--- src/rtl/ode_arith_pkg.sv ---
// Types and helpers shared by the ODE-solver arithmetic units.
// Holds the serial adder FSM state encoding and the counter-width function.
package ode_arith_pkg;

  typedef enum logic [1:0] {
    ST_IDLE = 2'd0,
    ST_BUSY = 2'd1,
    ST_DONE = 2'd2
  } state_e;

  // Never returns less than 1, so a counter built from it always has at least one bit.
  function automatic int clog2(input int v);
    int r;
    r = 0;
    while ((1 << r) < v) r++;
    return (r < 1) ? 1 : r;
  endfunction

endpackage

--- src/rtl/serial_add_sub_add2_slice.sv ---
// Two-bit ripple slice built from two chained 1-bit full adders.
module add2_slice (
  input  logic [1:0] a_i,
  input  logic [1:0] b_i,
  input  logic       cin_i,
  output logic [1:0] sum_o,
  output logic       cout_o
);

  logic c1;

  assign sum_o[0] = a_i[0] ^ b_i[0] ^ cin_i;
  assign c1       = (a_i[0] & b_i[0]) | (cin_i & (a_i[0] ^ b_i[0]));
  assign sum_o[1] = a_i[1] ^ b_i[1] ^ c1;
  assign cout_o   = (a_i[1] & b_i[1]) | (c1 & (a_i[1] ^ b_i[1]));

endmodule

--- src/rtl/serial_add_sub.sv ---
// Iterative signed add/subtract: two bits per clock over DATA_WIDTH/2 cycles,
// with valid/ready handshakes on the request and result sides.
module serial_add_sub
  import ode_arith_pkg::*;
#(
  parameter int DATA_WIDTH = 16
) (
  input  logic                  clk,
  input  logic                  rst,
  input  logic                  in_valid,
  output logic                  in_ready,
  input  logic [DATA_WIDTH-1:0] A,
  input  logic [DATA_WIDTH-1:0] B,
  input  logic                  sub,
  output logic                  out_valid,
  input  logic                  out_ready,
  output logic [DATA_WIDTH-1:0] result,
  output logic                  overflow,
  output logic                  cout
);

  localparam int STEPS = DATA_WIDTH / 2;
  localparam int CW    = clog2(STEPS);
  localparam int MSB   = DATA_WIDTH - 1;
  localparam logic [CW-1:0] LAST = CW'(STEPS - 1);

  state_e                  state_q;
  logic [DATA_WIDTH-1:0]   opa_q, opb_q, res_q;
  logic [CW-1:0]           cnt_q;
  logic                    carry_q, msba_q, msbb_q, ovf_q, cout_q;

  logic [1:0]              slice_sum;
  logic                    slice_cout;
  logic [DATA_WIDTH-1:0]   res_d;

  add2_slice u_slice (
    .a_i   (opa_q[1:0]),
    .b_i   (opb_q[1:0]),
    .cin_i (carry_q),
    .sum_o (slice_sum),
    .cout_o(slice_cout)
  );

  // Sum pairs enter at the top; after STEPS shifts the first pair sits at bit 0.
  assign res_d = {slice_sum, res_q[MSB:2]};

  always_ff @(posedge clk) begin
    if (rst) begin
      state_q <= ST_IDLE;
      opa_q   <= '0;
      opb_q   <= '0;
      res_q   <= '0;
      cnt_q   <= '0;
      carry_q <= 1'b0;
      msba_q  <= 1'b0;
      msbb_q  <= 1'b0;
      ovf_q   <= 1'b0;
      cout_q  <= 1'b0;
    end else begin
      case (state_q)
        ST_IDLE: begin
          if (in_valid) begin
            // Subtraction as A + ~B + 1, with the +1 injected as the initial carry.
            opa_q   <= A;
            opb_q   <= sub ? ~B : B;
            carry_q <= sub;
            cnt_q   <= '0;
            msba_q  <= A[MSB];
            msbb_q  <= sub ? ~B[MSB] : B[MSB];
            state_q <= ST_BUSY;
          end
        end
        ST_BUSY: begin
          res_q   <= res_d;
          opa_q   <= opa_q >> 2;
          opb_q   <= opb_q >> 2;
          carry_q <= slice_cout;
          cnt_q   <= cnt_q + 1'b1;
          if (cnt_q == LAST) begin
            cout_q  <= slice_cout;
            ovf_q   <= (msba_q == msbb_q) && (res_d[MSB] != msba_q);
            state_q <= ST_DONE;
          end
        end
        ST_DONE: begin
          if (out_ready) state_q <= ST_IDLE;
        end
        default: state_q <= ST_IDLE;
      endcase
    end
  end

  assign in_ready  = (state_q == ST_IDLE);
  assign out_valid = (state_q == ST_DONE);
  assign result    = res_q;
  assign overflow  = ovf_q;
  assign cout      = cout_q;

endmodule

--- config.mk ---
export PLATFORM = ihp-sg13g2
export DESIGN_NAME = serial_add_sub
export DESIGN_NICKNAME = d
export VERILOG_FILES = /design/src/rtl/ode_arith_pkg.sv /design/src/rtl/serial_add_sub_add2_slice.sv /design/src/rtl/serial_add_sub.sv
export SDC_FILE = /design/constraint.sdc
export NUM_CORES = 1
export LEC_CHECK = 0
export BUFFER_PORTS_ARGS = -buffer_cell sg13g2_buf_4
export CAP_MARGIN = 10
export CORE_MARGIN = 30
export CORE_UTILIZATION = 54
export CTS_BUF_LIST = sg13g2_buf_8
export DETAILED_ROUTE_END_ITERATION = 12
export GPL_TIMING_DRIVEN = 0
export PLACE_DENSITY = 0.79
export REMOVE_ABC_BUFFERS = 1
export SETUP_SLACK_MARGIN = 0.4
export SLEW_MARGIN = 20
export SYNTH_ARGS = -nofsm -noshare
export SYNTH_HDL_FRONTEND = slang
export SYNTH_SLANG_ARGS = --single-unit
--- constraint.sdc ---
create_clock -name clk -period 2.6 [get_ports clk]
set_input_delay 0.26 -clock clk [delete_from_list [all_inputs] [get_ports clk]]
set_output_delay 0.26 -clock clk [all_outputs]
set_load 0.05 [all_outputs]
==> results.yml, run 1 <==
timing:
  setup_viol: 0
  final.setup.tns_ns: 0
  drv_slew: 0
  fin_crit_sh_pct: 65.61
  relSlewSlack_pct: 89.92
  hold_viol_final: 0
  grt_setup_unrepaired: "no"
  postLayoutSetupSlackWorst_ns: 0.8941
  finalCriticalPeriod_ns: 1.706
  finalClockSkew_ns: 0.001996
  worst_pin_slew_ns: 0.2526
  drv_fanout: 1
  fmaxAchievable_ghz: 0.5862
die:
  dieWidth_um: 161.4
  die_h_um: 161.4
  start_util_pct: 56.06
  coreArea_mm2: 0.009907
  pin_count: 57
  rows: 26
  n_tap_cell: 0
  fp.dieArea_mm2: 0.02605
synth:
  synth.yosys.seq_area_share_pct: 51.17
  yosys_warnings: 1
  synth.cell_area_mm2: 0.005554
  synthDistinctLibCells: 28
  synth_seq_cells: 58
  synth_ff_type: "dfrbpq_1"
  postSynthCellCount: 324
  syn_area_per_cell_um2: 17.14
drt:
  routed_via_density: 5.342
  wl_metal3_um: 4811
  firstDrtPassIters: 4
  drtIter0Drc: 145
  num_vias: 2532
  ant_nets: 0
  post_drt_wl_per_cell_um: 23.45
  wl_metal2_um: 6081
  drc_errors: 0
  route.metal4.wl_um: 221
  wl_um: 11110
clocking:
  cts_tree: "done"
  cts-buffers-inserted: 17
  cts_max_path_buffers: 2
  clock_sinks: 58
  postCtsSetupBuffers: 0
  postCtsHoldBufs: 0
  htreeDepth: 4
  cts_resized: 0
  cts-root-buf: "buf_8"
  clk_latency_ns: 0.22
  clk_pin_slew_ns: 0.03
place:
  gp_congestion: 0.5132
  post-place-ws_ns: 0.8704
  io_buffers: 56
  dp_hpwl_um: 8720
final_layout:
  diodes: 0
  fillCellCount: 472
  regArea_mm2: 0.002841
  area_delta_synth_final_pct: 28.10
  multi_input_comb_area_mm2: 0.002330
  layout-drive-gt1-share_pct: 16.24
  fin_nets: 507
  mostFrequentLayoutCells: "58 x dfrbpq_1, 58 x tiehi, 56 x buf_4, 53 x nand2_1, 41 x nor2_1"
power_and_ir_drop:
  pwr-share-comb_pct: 8.9
  clkPwrFrac_pct: 33.5
  netSwitchingPower_uw: 385.7
  power.internal_mw: 1.840
  switching_share_pct: 17.33
  p_per_area_mw_per_mm2: 312.9
  power_frac_seq_pct: 57.6
  peakVddDrop_mv: 1.898
  leakagePower_nw: 215.9
  total_power_mw: 2.226
hold_path:
  hp-class: "in2reg"
setup_path:
  path_class: "reg2reg"
  worstPathMaxFanout: 8
  end_kind: "flop"
  arrival_ns: 1.80
  worstSetupStartpointType: "flop"
  cp_data_required_time_ns: 2.70
global_route:
  grt.total_usage_pct: 6.039
  grt_pass1_wl_um: 17720
  first_global_vias: 2708
  grt_overflow: 0
  antenna_found_initial: 0
  grt_max_degree: 17
run:
  maxCapViolations: 0
status:
  violations: "fanout limit"
  outcome: "finished, violations left"
[critical path: stages (launching register included)]
cell      delay [ns]
dfrbpq_1        0.16
buf_1           0.13
buf_1           0.19
nand2b_1        0.11
buf_1           0.14
buf_1           0.24
buf_1           0.28
mux2_1          0.22
nor2_1          0.07
nor3_1          0.04
[cell usage after synthesis (4+ instances only)]
| master | n | area share, % |
|---|---|---|
| dfrbpq_1 | 58 | 51 |
| nand2_1 | 53 | 6.9 |
| nor2_1 | 41 | 5.4 |
| a21oi_1 | 38 | 6.2 |
| a22oi_1 | 18 | 3.5 |
| nor3_1 | 18 | 2.9 |
| or2_1 | 16 | 2.6 |
| xor2_1 | 16 | 4.2 |
| mux2_1 | 15 | 4.9 |
| buf_8 | 11 | 4.7 |
| buf_1 | 7 | 0.91 |
| nand2b_1 | 6 | 0.98 |
| buf_2 | 4 | 0.65 |
[path summary, 6_finish.rpt]
check	cells after the start	slack, ns	end	startpoint
min reg2reg	2	0.30	opb_q[11]$_SDFFE_PP0P_	opb_q[11]$_SDFFE_PP0P_
max reg2reg	9	0.89	opa_q[1]$_SDFFE_PP0P_	state_q[1]$_SDFFE_PP0P_
max	9	0.89	opa_q[1]$_SDFFE_PP0P_	state_q[1]$_SDFFE_PP0P_
min	3	0.22	opa_q[14]$_SDFFE_PP0P_	A[14]
[power groups by stage]
stage,clock network (mW),logic [mW],registers (mW)
floorplan,0,0.104,1.30
global placement,0,0.175,1.30
detailed placement,0,0.195,1.29
CTS,0.754,0.198,1.28
global route,0.788,0.220,1.29
finish,0.745,0.198,1.28
[sequential cells by signal (all words and copies together), names as in the netlist]
signal    cells
opb_q        16
state_q       2
msbb_q        1
result       16
msba_q        1
opa_q        16
cout          1
cnt_q         3
overflow      1
carry_q       1
[through the flow]
| stage | cell area [um2] | hold slack [ns] | util (%) | instances |
|---|---|---|---|---|
| CTS | 7114 | 0.2051 | 71.81 | 474 |
| detailed placement | 6681 | 0.2952 | 67.44 | 451 |
| global route | 7114 | 0.2252 | 71.81 | 474 |
| floorplan | 5592 | 0.2708 | - | 357 |
| global placement | 6405 | 0.2874 | 64.65 | 413 |
| finish | 7114 | 0.2208 | 71.81 | 474 |
[kinds of logic after synthesis]
group / count (synthesis) / synth area share [%]
AOI/OAI and AO/OA: 61 / 10.70
xor gates and xnor gates: 19 / 4.966
buffers and inverters: 24 / 6.763
DFF: 58 / 51.17
muxes: 15 / 4.901
other: 1 / 0.1307
and+or+nand+nor: 146 / 21.37
[layout make-up]
| class | instances | area share [%] |
|---|---|---|
| clock buffers | 17 | 5.636 |
| clock inverters | 6 | 0.4591 |
| multi-input cells | 241 | 32.75 |
| flip-flops and latches | 58 | 39.94 |
| tie cells | 58 | 5.917 |
| repair buffers | 94 | 15.30 |
[routing by layer]
layer	GRT usage, %	up-vias	share of wire (%)
Metal1	-	1377	-
Metal2	15.62	1106	55
Metal3	9.244	49	43
Metal4	0.01724	0	2.0
Metal5	0	-	0
(Power assumes the default switching activity.)
==> run 2, diff against run 1 <==
--- a/config.mk
+++ b/config.mk
@@ -8,7 +8,7 @@
 export BUFFER_PORTS_ARGS = -buffer_cell sg13g2_buf_4
 export CAP_MARGIN = 10
 export CORE_MARGIN = 30
-export CORE_UTILIZATION = 54
+export CORE_UTILIZATION = 52
 export CTS_BUF_LIST = sg13g2_buf_8
 export DETAILED_ROUTE_END_ITERATION = 12
 export GPL_TIMING_DRIVEN = 0
==> constraint.sdc (replaced) <==
create_clock -name clk -period 1.5 [get_ports clk]
set_input_delay 0.15 -clock clk [delete_from_list [all_inputs] [get_ports clk]]
set_output_delay 0.15 -clock clk [all_outputs]
set_load 0.05 [all_outputs]
==> run 2 against run 1 <==
The run still ends with fanout limit unresolved; clock skew is 0.0019 ns higher; setup slack worse by 0.49 ns; final cell count is 1.7% higher; combinational power is 130% higher; clock power is 73% higher; non-clock buffer count is 8 higher; fmax is 56% higher; sequential power is 74% higher; via count is 5.4% higher; largest cell class unchanged.
==> results.yml, run 2 (same netlist as run 1, synthesis figures left out) <==
final_layout:
  fin_cells: 482
  regArea_mm2: 0.002843
  multi_input_comb_area_mm2: 0.002502
  layout-drive-gt1-share_pct: 29.05
  fin_nets: 515
  mostFrequentLayoutCells: "61 x buf_4, 58 x tiehi, 57 x dfrbpq_1, 40 x nand2_1, 36 x nor2_1"
  utilization_pct: 73.92
  final_common_cell: "buf_4"
  area_delta_synth_final_pct: 39.53
  diodes: 0
  fillCellCount: 462
timing:
  setup_viol: 0
  finalCriticalPeriod_ns: 1.093
  relSlewSlack_pct: 90.43
  finalClockSkew_ns: 0.003896
  hold_viol_final: 0
  fin_crit_sh_pct: 72.89
  drv_slew: 0
  drv_fanout: 1
  worst_pin_slew_ns: 0.2398
  grt_setup_unrepaired: "yes"
  postLayoutSetupSlackWorst_ns: 0.4066
  fmaxAchievable_ghz: 0.9146
setup_path:
  worstPathMaxFanout: 8
  crit_slowest_cell: "dfrbpq_1"
  rrSetupSlack_ns: 0.41
  critical-path-max-stage-delay_ns: 0.17
  path_class: "reg2reg"
  regToRegStartpoint: "state_q[1]$_SDFFE_PP0P_"
  worstSetupStartpointType: "flop"
  critPathTopFamily: "buffers and inverters"
  cp_data_required_time_ns: 1.60
  cp_num_buf_inv: 4
  arrival_ns: 1.19
  path_depth: 8
  end_kind: "flop"
  cpMostUsedCell: "buf_8"
  critical_path.cell_chain: "buf_4, buf_8, nand2b_2, buf_8, buf_8, mux2_1, nor2_1, nor3_2"
  r2r_cells: 8
  r2r_end: "opa_q[9]$_SDFFE_PP0P_"
run:
  maxCapViolations: 0
clocking:
  cts_max_path_buffers: 2
  cts-root-buf: "buf_8"
  htreeDepth: 4
  clock_sinks: 58
  cts-buffers-inserted: 17
  clk_pin_slew_ns: 0.03
  clk_latency_ns: 0.23
  cts_tree: "done"
global_route:
  grt_pass1_wl_um: 18080
  grt.busiest_layer: "Metal2"
  antenna_found_initial: 0
  first_global_vias: 2757
  use_metal2_pct: 15.58
  grt_overflow: 0
  grt_use_metal4_pct: 0.08493
  gr-usage-metal3_pct: 9.674
  grt.total_usage_pct: 6.170
  grt_max_degree: 17
status:
  violations: "fanout limit"
  outcome: "finished, violations left"
die:
  coreArea_mm2: 0.01048
  pin_count: 57
  n_tap_cell: 0
  rows: 27
  fp.dieArea_mm2: 0.02668
  start_util_pct: 52.98
  dieWidth_um: 163.3
  die_h_um: 163.3
hold_path:
  holdPathStages: 3
  holdPathEnd: "opa_q[14]$_SDFFE_PP0P_"
  worstHoldStart: "A[14]"
  hp-class: "in2reg"
drt:
  firstDrtPassIters: 4
  drtIter0Drc: 147
  wl_metal2_um: 6291
  route.metal4.wl_um: 496
  wl_metal3_um: 5225
  num_vias: 2668
  ant_nets: 0
  wl_um: 12010
  drc_errors: 0
  post_drt_wl_per_cell_um: 24.92
  routed_via_density: 5.535
place:
  io_buffers: 56
  post-place-ws_ns: -0.06298
  dp_hpwl_um: 8644
  placedCellCount: 450
  gp_congestion: 0.5046
power_and_ir_drop:
  p_per_area_mw_per_mm2: 512.4
  peakVddDrop_mv: 4.679
  leakagePower_nw: 233.2
[run 2: cell count changes in the layout (fill, tap and decap cells not counted), moves of 10 or more]
cell     delta
buf_1      -19
buf_8      +10
nand2_1    -13
nand2_2    +13
nor3_1     -10
nor3_2     +10
[run 2: per-stage QoR]
stage	hold slack, ns	total power [mW]	TNS, ns	cell area (um2)
after global routing	0.09929	4.099	0	7749
after floorplan	0.2027	2.427	-0.4154	5592
final	0.1112	3.971	0	7749
after CTS	0.09938	3.918	0	7417
after global placement	0.2883	2.549	-17.05	6405
after detailed placement	0.2930	2.581	-0.4245	6673
[run 2: worst max path at each step]
stage,from,end
6_report,state_q[1]$_SDFFE_PP0P_,opa_q[9]$_SDFFE_PP0P_
5_1_grt,state_q[0]$_SDFFE_PP0P_,carry_q$_SDFFE_PP0P_
4_1_cts,state_q[0]$_SDFFE_PP0P_,overflow$_SDFFE_PP0P_
3_5_place_dp,state_q[1]$_SDFFE_PP0P_,opa_q[7]$_SDFFE_PP0P_
3_3_place_gp,state_q[0]$_SDFFE_PP0P_,opa_q[1]$_SDFFE_PP0P_
2_1_floorplan,state_q[0]$_SDFFE_PP0P_,opa_q[0]$_SDFFE_PP0P_
[run 2: cell type report]
class | instances | area share (%)
clock buffers | 17 | 5.174
repair buffers | 102 | 20.00
flip-flops and latches | 58 | 36.69
clock inverters | 6 | 0.4214
tie cells | 58 | 5.432
multi-input cells | 241 | 32.29
[run 2: tightest hold or removal path, stage by stage]
cell and delay [ns]:
buf_4 0.06, a22oi_1 0.06, nor2_1 0.04
[run 2: timing repair]
item | 4_1_cts | 5_1_grt
setup buffers | 4 | 5
gates resized for setup | 52 | 44
pin swaps | 2 | 17
endpoints found under the setup margin | 57 | 54
endpoints found under the hold margin | 0 | 0
hold buffers | 0 | 0
[run 2: where the power goes]
group | switching [mW] | internal, mW | total [mW]
Combinational | 0.214 | 0.237 | 0.451
Clock | 0.458 | 0.833 | 1.29
Sequential | 0.0353 | 2.19 | 2.23
[run 2: per-layer routing]
metal	vias up	share of wire, %
Metal5	-	0
Metal4	0	4.1
Metal3	75	43
Metal2	1199	52
Metal1	1394	-
==> run 3, diff against run 2 <==
==> constraint.sdc (replaced) <==
create_clock -name clk -period 0.9 [get_ports clk]
set_input_delay 0.09 -clock clk [delete_from_list [all_inputs] [get_ports clk]]
set_output_delay 0.09 -clock clk [all_outputs]
set_load 0.05 [all_outputs]
==> run 3 against run 2 <==
The flow finishes with violations (fanout limit, setup timing); clock power rose by 71%; combinational power up 120%; setup slack got worse by 0.60 ns; utilization grew 12 points; fmax shrank 0.43%; clock skew up 0.0029 ns; first-iteration DRC count grew 82%; total power rose by 74%; via count up 17%; register-to-register slack lost 0.60 ns; clock-buffer cell count unchanged; worst hold slack got worse by 0.061 ns; largest cell class unchanged; highest routed layer unchanged.
==> results.yml, run 3 (same netlist as run 1, synthesis figures left out) <==
status:
  outcome: "finished, violations left"
  violations: "fanout limit, setup timing"
final_layout:
  layout-drive-gt1-share_pct: 44.26
  fin_area_mm2: 0.009001
  final_common_cell: "buf_8"
  mostFrequentLayoutCells: "59 x buf_8, 58 x tiehi, 51 x buf_1, 39 x buf_4, 37 x dfrbpq_1"
  multi_input_comb_area_mm2: 0.002769
  utilization_pct: 85.86
  regArea_mm2: 0.002879
  diodes: 0
  fin_cells: 531
  fillCellCount: 282
  area_delta_synth_final_pct: 62.07
  fin_nets: 564
timing:
  setup_viol: 60
  finalCriticalPeriod_ns: 1.098
  drv_fanout: 1
  grt_setup_unrepaired: "yes"
  finalClockSkew_ns: 0.006808
  relSlewSlack_pct: 89.12
  fmaxAchievable_ghz: 0.9106
  hold_viol_final: 0
  fin_crit_sh_pct: 122.0
  postLayoutSetupSlackWorst_ns: -0.1981
  worst_pin_slew_ns: 0.2729
  holdWs_ns: 0.05055
  drv_slew: 0
setup_path:
  worstSetupStartpointType: "flop"
  critPathCapture: "opa_q[4]$_SDFFE_PP0P_"
  r2r_end: "opa_q[4]$_SDFFE_PP0P_"
  startpoint: "state_q[1]$_SDFFE_PP0P_"
  regToRegStartpoint: "state_q[1]$_SDFFE_PP0P_"
  worstPathMaxFanout: 8
  r2r_cells: 8
  cp_data_required_time_ns: 0.98
  end_kind: "flop"
  path_class: "reg2reg"
  arrival_ns: 1.18
  rrSetupSlack_ns: -0.20
clocking:
  cts-buffers-inserted: 17
  clock_sinks: 58
  clk_latency_ns: 0.23
  cts_max_path_buffers: 2
  htreeDepth: 4
  cts_tree: "done"
  cts-root-buf: "buf_8"
  clk_pin_slew_ns: 0.03
die:
  rows: 27
  pin_count: 57
  start_util_pct: 52.98
  fp.dieArea_mm2: 0.02668
  n_tap_cell: 0
  dieWidth_um: 163.3
  die_h_um: 163.3
  coreArea_mm2: 0.01048
hold_path:
  hp-class: "in2reg"
  worstHoldStart: "A[14]"
global_route:
  grt_pass1_wl_um: 21990
  first_global_vias: 3045
  grt_overflow: 0
  grt_max_degree: 17
  grt.total_usage_pct: 7.513
  antenna_found_initial: 0
drt:
  routed_via_density: 5.898
  drc_errors: 0
  num_vias: 3132
  drtIter0Drc: 267
  wl_um: 16290
  ant_nets: 0
  post_drt_wl_per_cell_um: 30.67
  firstDrtPassIters: 4
power_and_ir_drop:
  p_per_area_mw_per_mm2: 768.3
  leakagePower_nw: 207.5
  peakVddDrop_mv: 7.008
place:
  gp_congestion: 0.5046
  post-place-ws_ns: -0.6630
  placedCellCount: 450
  dp_hpwl_um: 8644
  place_area_mm2: 0.006673
  io_buffers: 56
run:
  maxCapViolations: 0
[run 3: cell count changes in the layout (fill, tap and decap cells not counted), moves of 4 or more]
cell,before,now
a21oi_1,33,9
a21oi_2,5,29
buf_1,19,51
buf_16,5,11
buf_4,61,39
buf_8,27,59
dfrbpq_1,57,37
dfrbpq_2,1,21
nand2_1,40,20
nand2_2,13,33
nor2_1,36,28
nor2_2,6,14
nor3_1,8,4
nor3_2,10,14
[run 3: cell type report]
cell class                 instances  area share (%)
sequential                        58           31.99
clock buffer                      17           4.455
tie                               58           4.676
multi-input combinational        241           30.76
clock inverter                     6          0.3628
timing repair buffer             151           27.76
[run 3: through the flow]
step | power, mW | TNS, ns
global route | 7.108 | -10.13
detailed placement | 4.301 | -29.84
finish | 6.916 | -7.200
global placement | 4.249 | -50.04
CTS | 6.738 | -6.216
floorplan | 4.045 | -24.32
[run 3: where the power goes]
| group | switching, mW | internal (mW) | total, mW |
|---|---|---|---|
| Sequential | 0.0672 | 3.66 | 3.73 |
| Clock | 0.822 | 1.39 | 2.21 |
| Combinational | 0.448 | 0.524 | 0.972 |
[run 3: critical path: stages (launching register included)]
cell and delay [ns]:
dfrbpq_1 0.18, buf_8 0.09, buf_16 0.07, nand2b_2 0.13, buf_8 0.11, buf_16 0.08, mux2_1 0.13, nor2_1 0.05
nor3_1 0.11
[run 3: metal layers]
metal | global-route usage, % | wire, um | up-vias
Metal3 | 10.85 | 6280 | 134
Metal4 | 0.3058 | 1159 | 0
Metal5 | 0 | 0 | -
Metal1 | - | - | 1496
Metal2 | 19.96 | 8847 | 1502
[run 3: repair_timing]
item / in CTS / in global routing
setup endpoints to repair: 78 / 78
hold buffers: 0 / 0
pin swaps: 51 / 15
gates resized for setup: 196 / 40
setup buffers: 41 / 17
gates cloned: 0 / 0
[run 3: worst min-delay path by stage]
stage                     slack, ns  cells after the start                endpoint
final                          0.05                      3  opa_q[14]$_SDFFE_PP0P_
after global routing           0.03                      3     msba_q$_SDFFE_PP0P_
after CTS                      0.04                      3  opa_q[14]$_SDFFE_PP0P_
after detailed placement       0.28                      3  opa_q[14]$_SDFFE_PP0P_
after global placement         0.28                      3  opa_q[14]$_SDFFE_PP0P_
after floorplan                0.14                      1       cout$_SDFFE_PP0P_
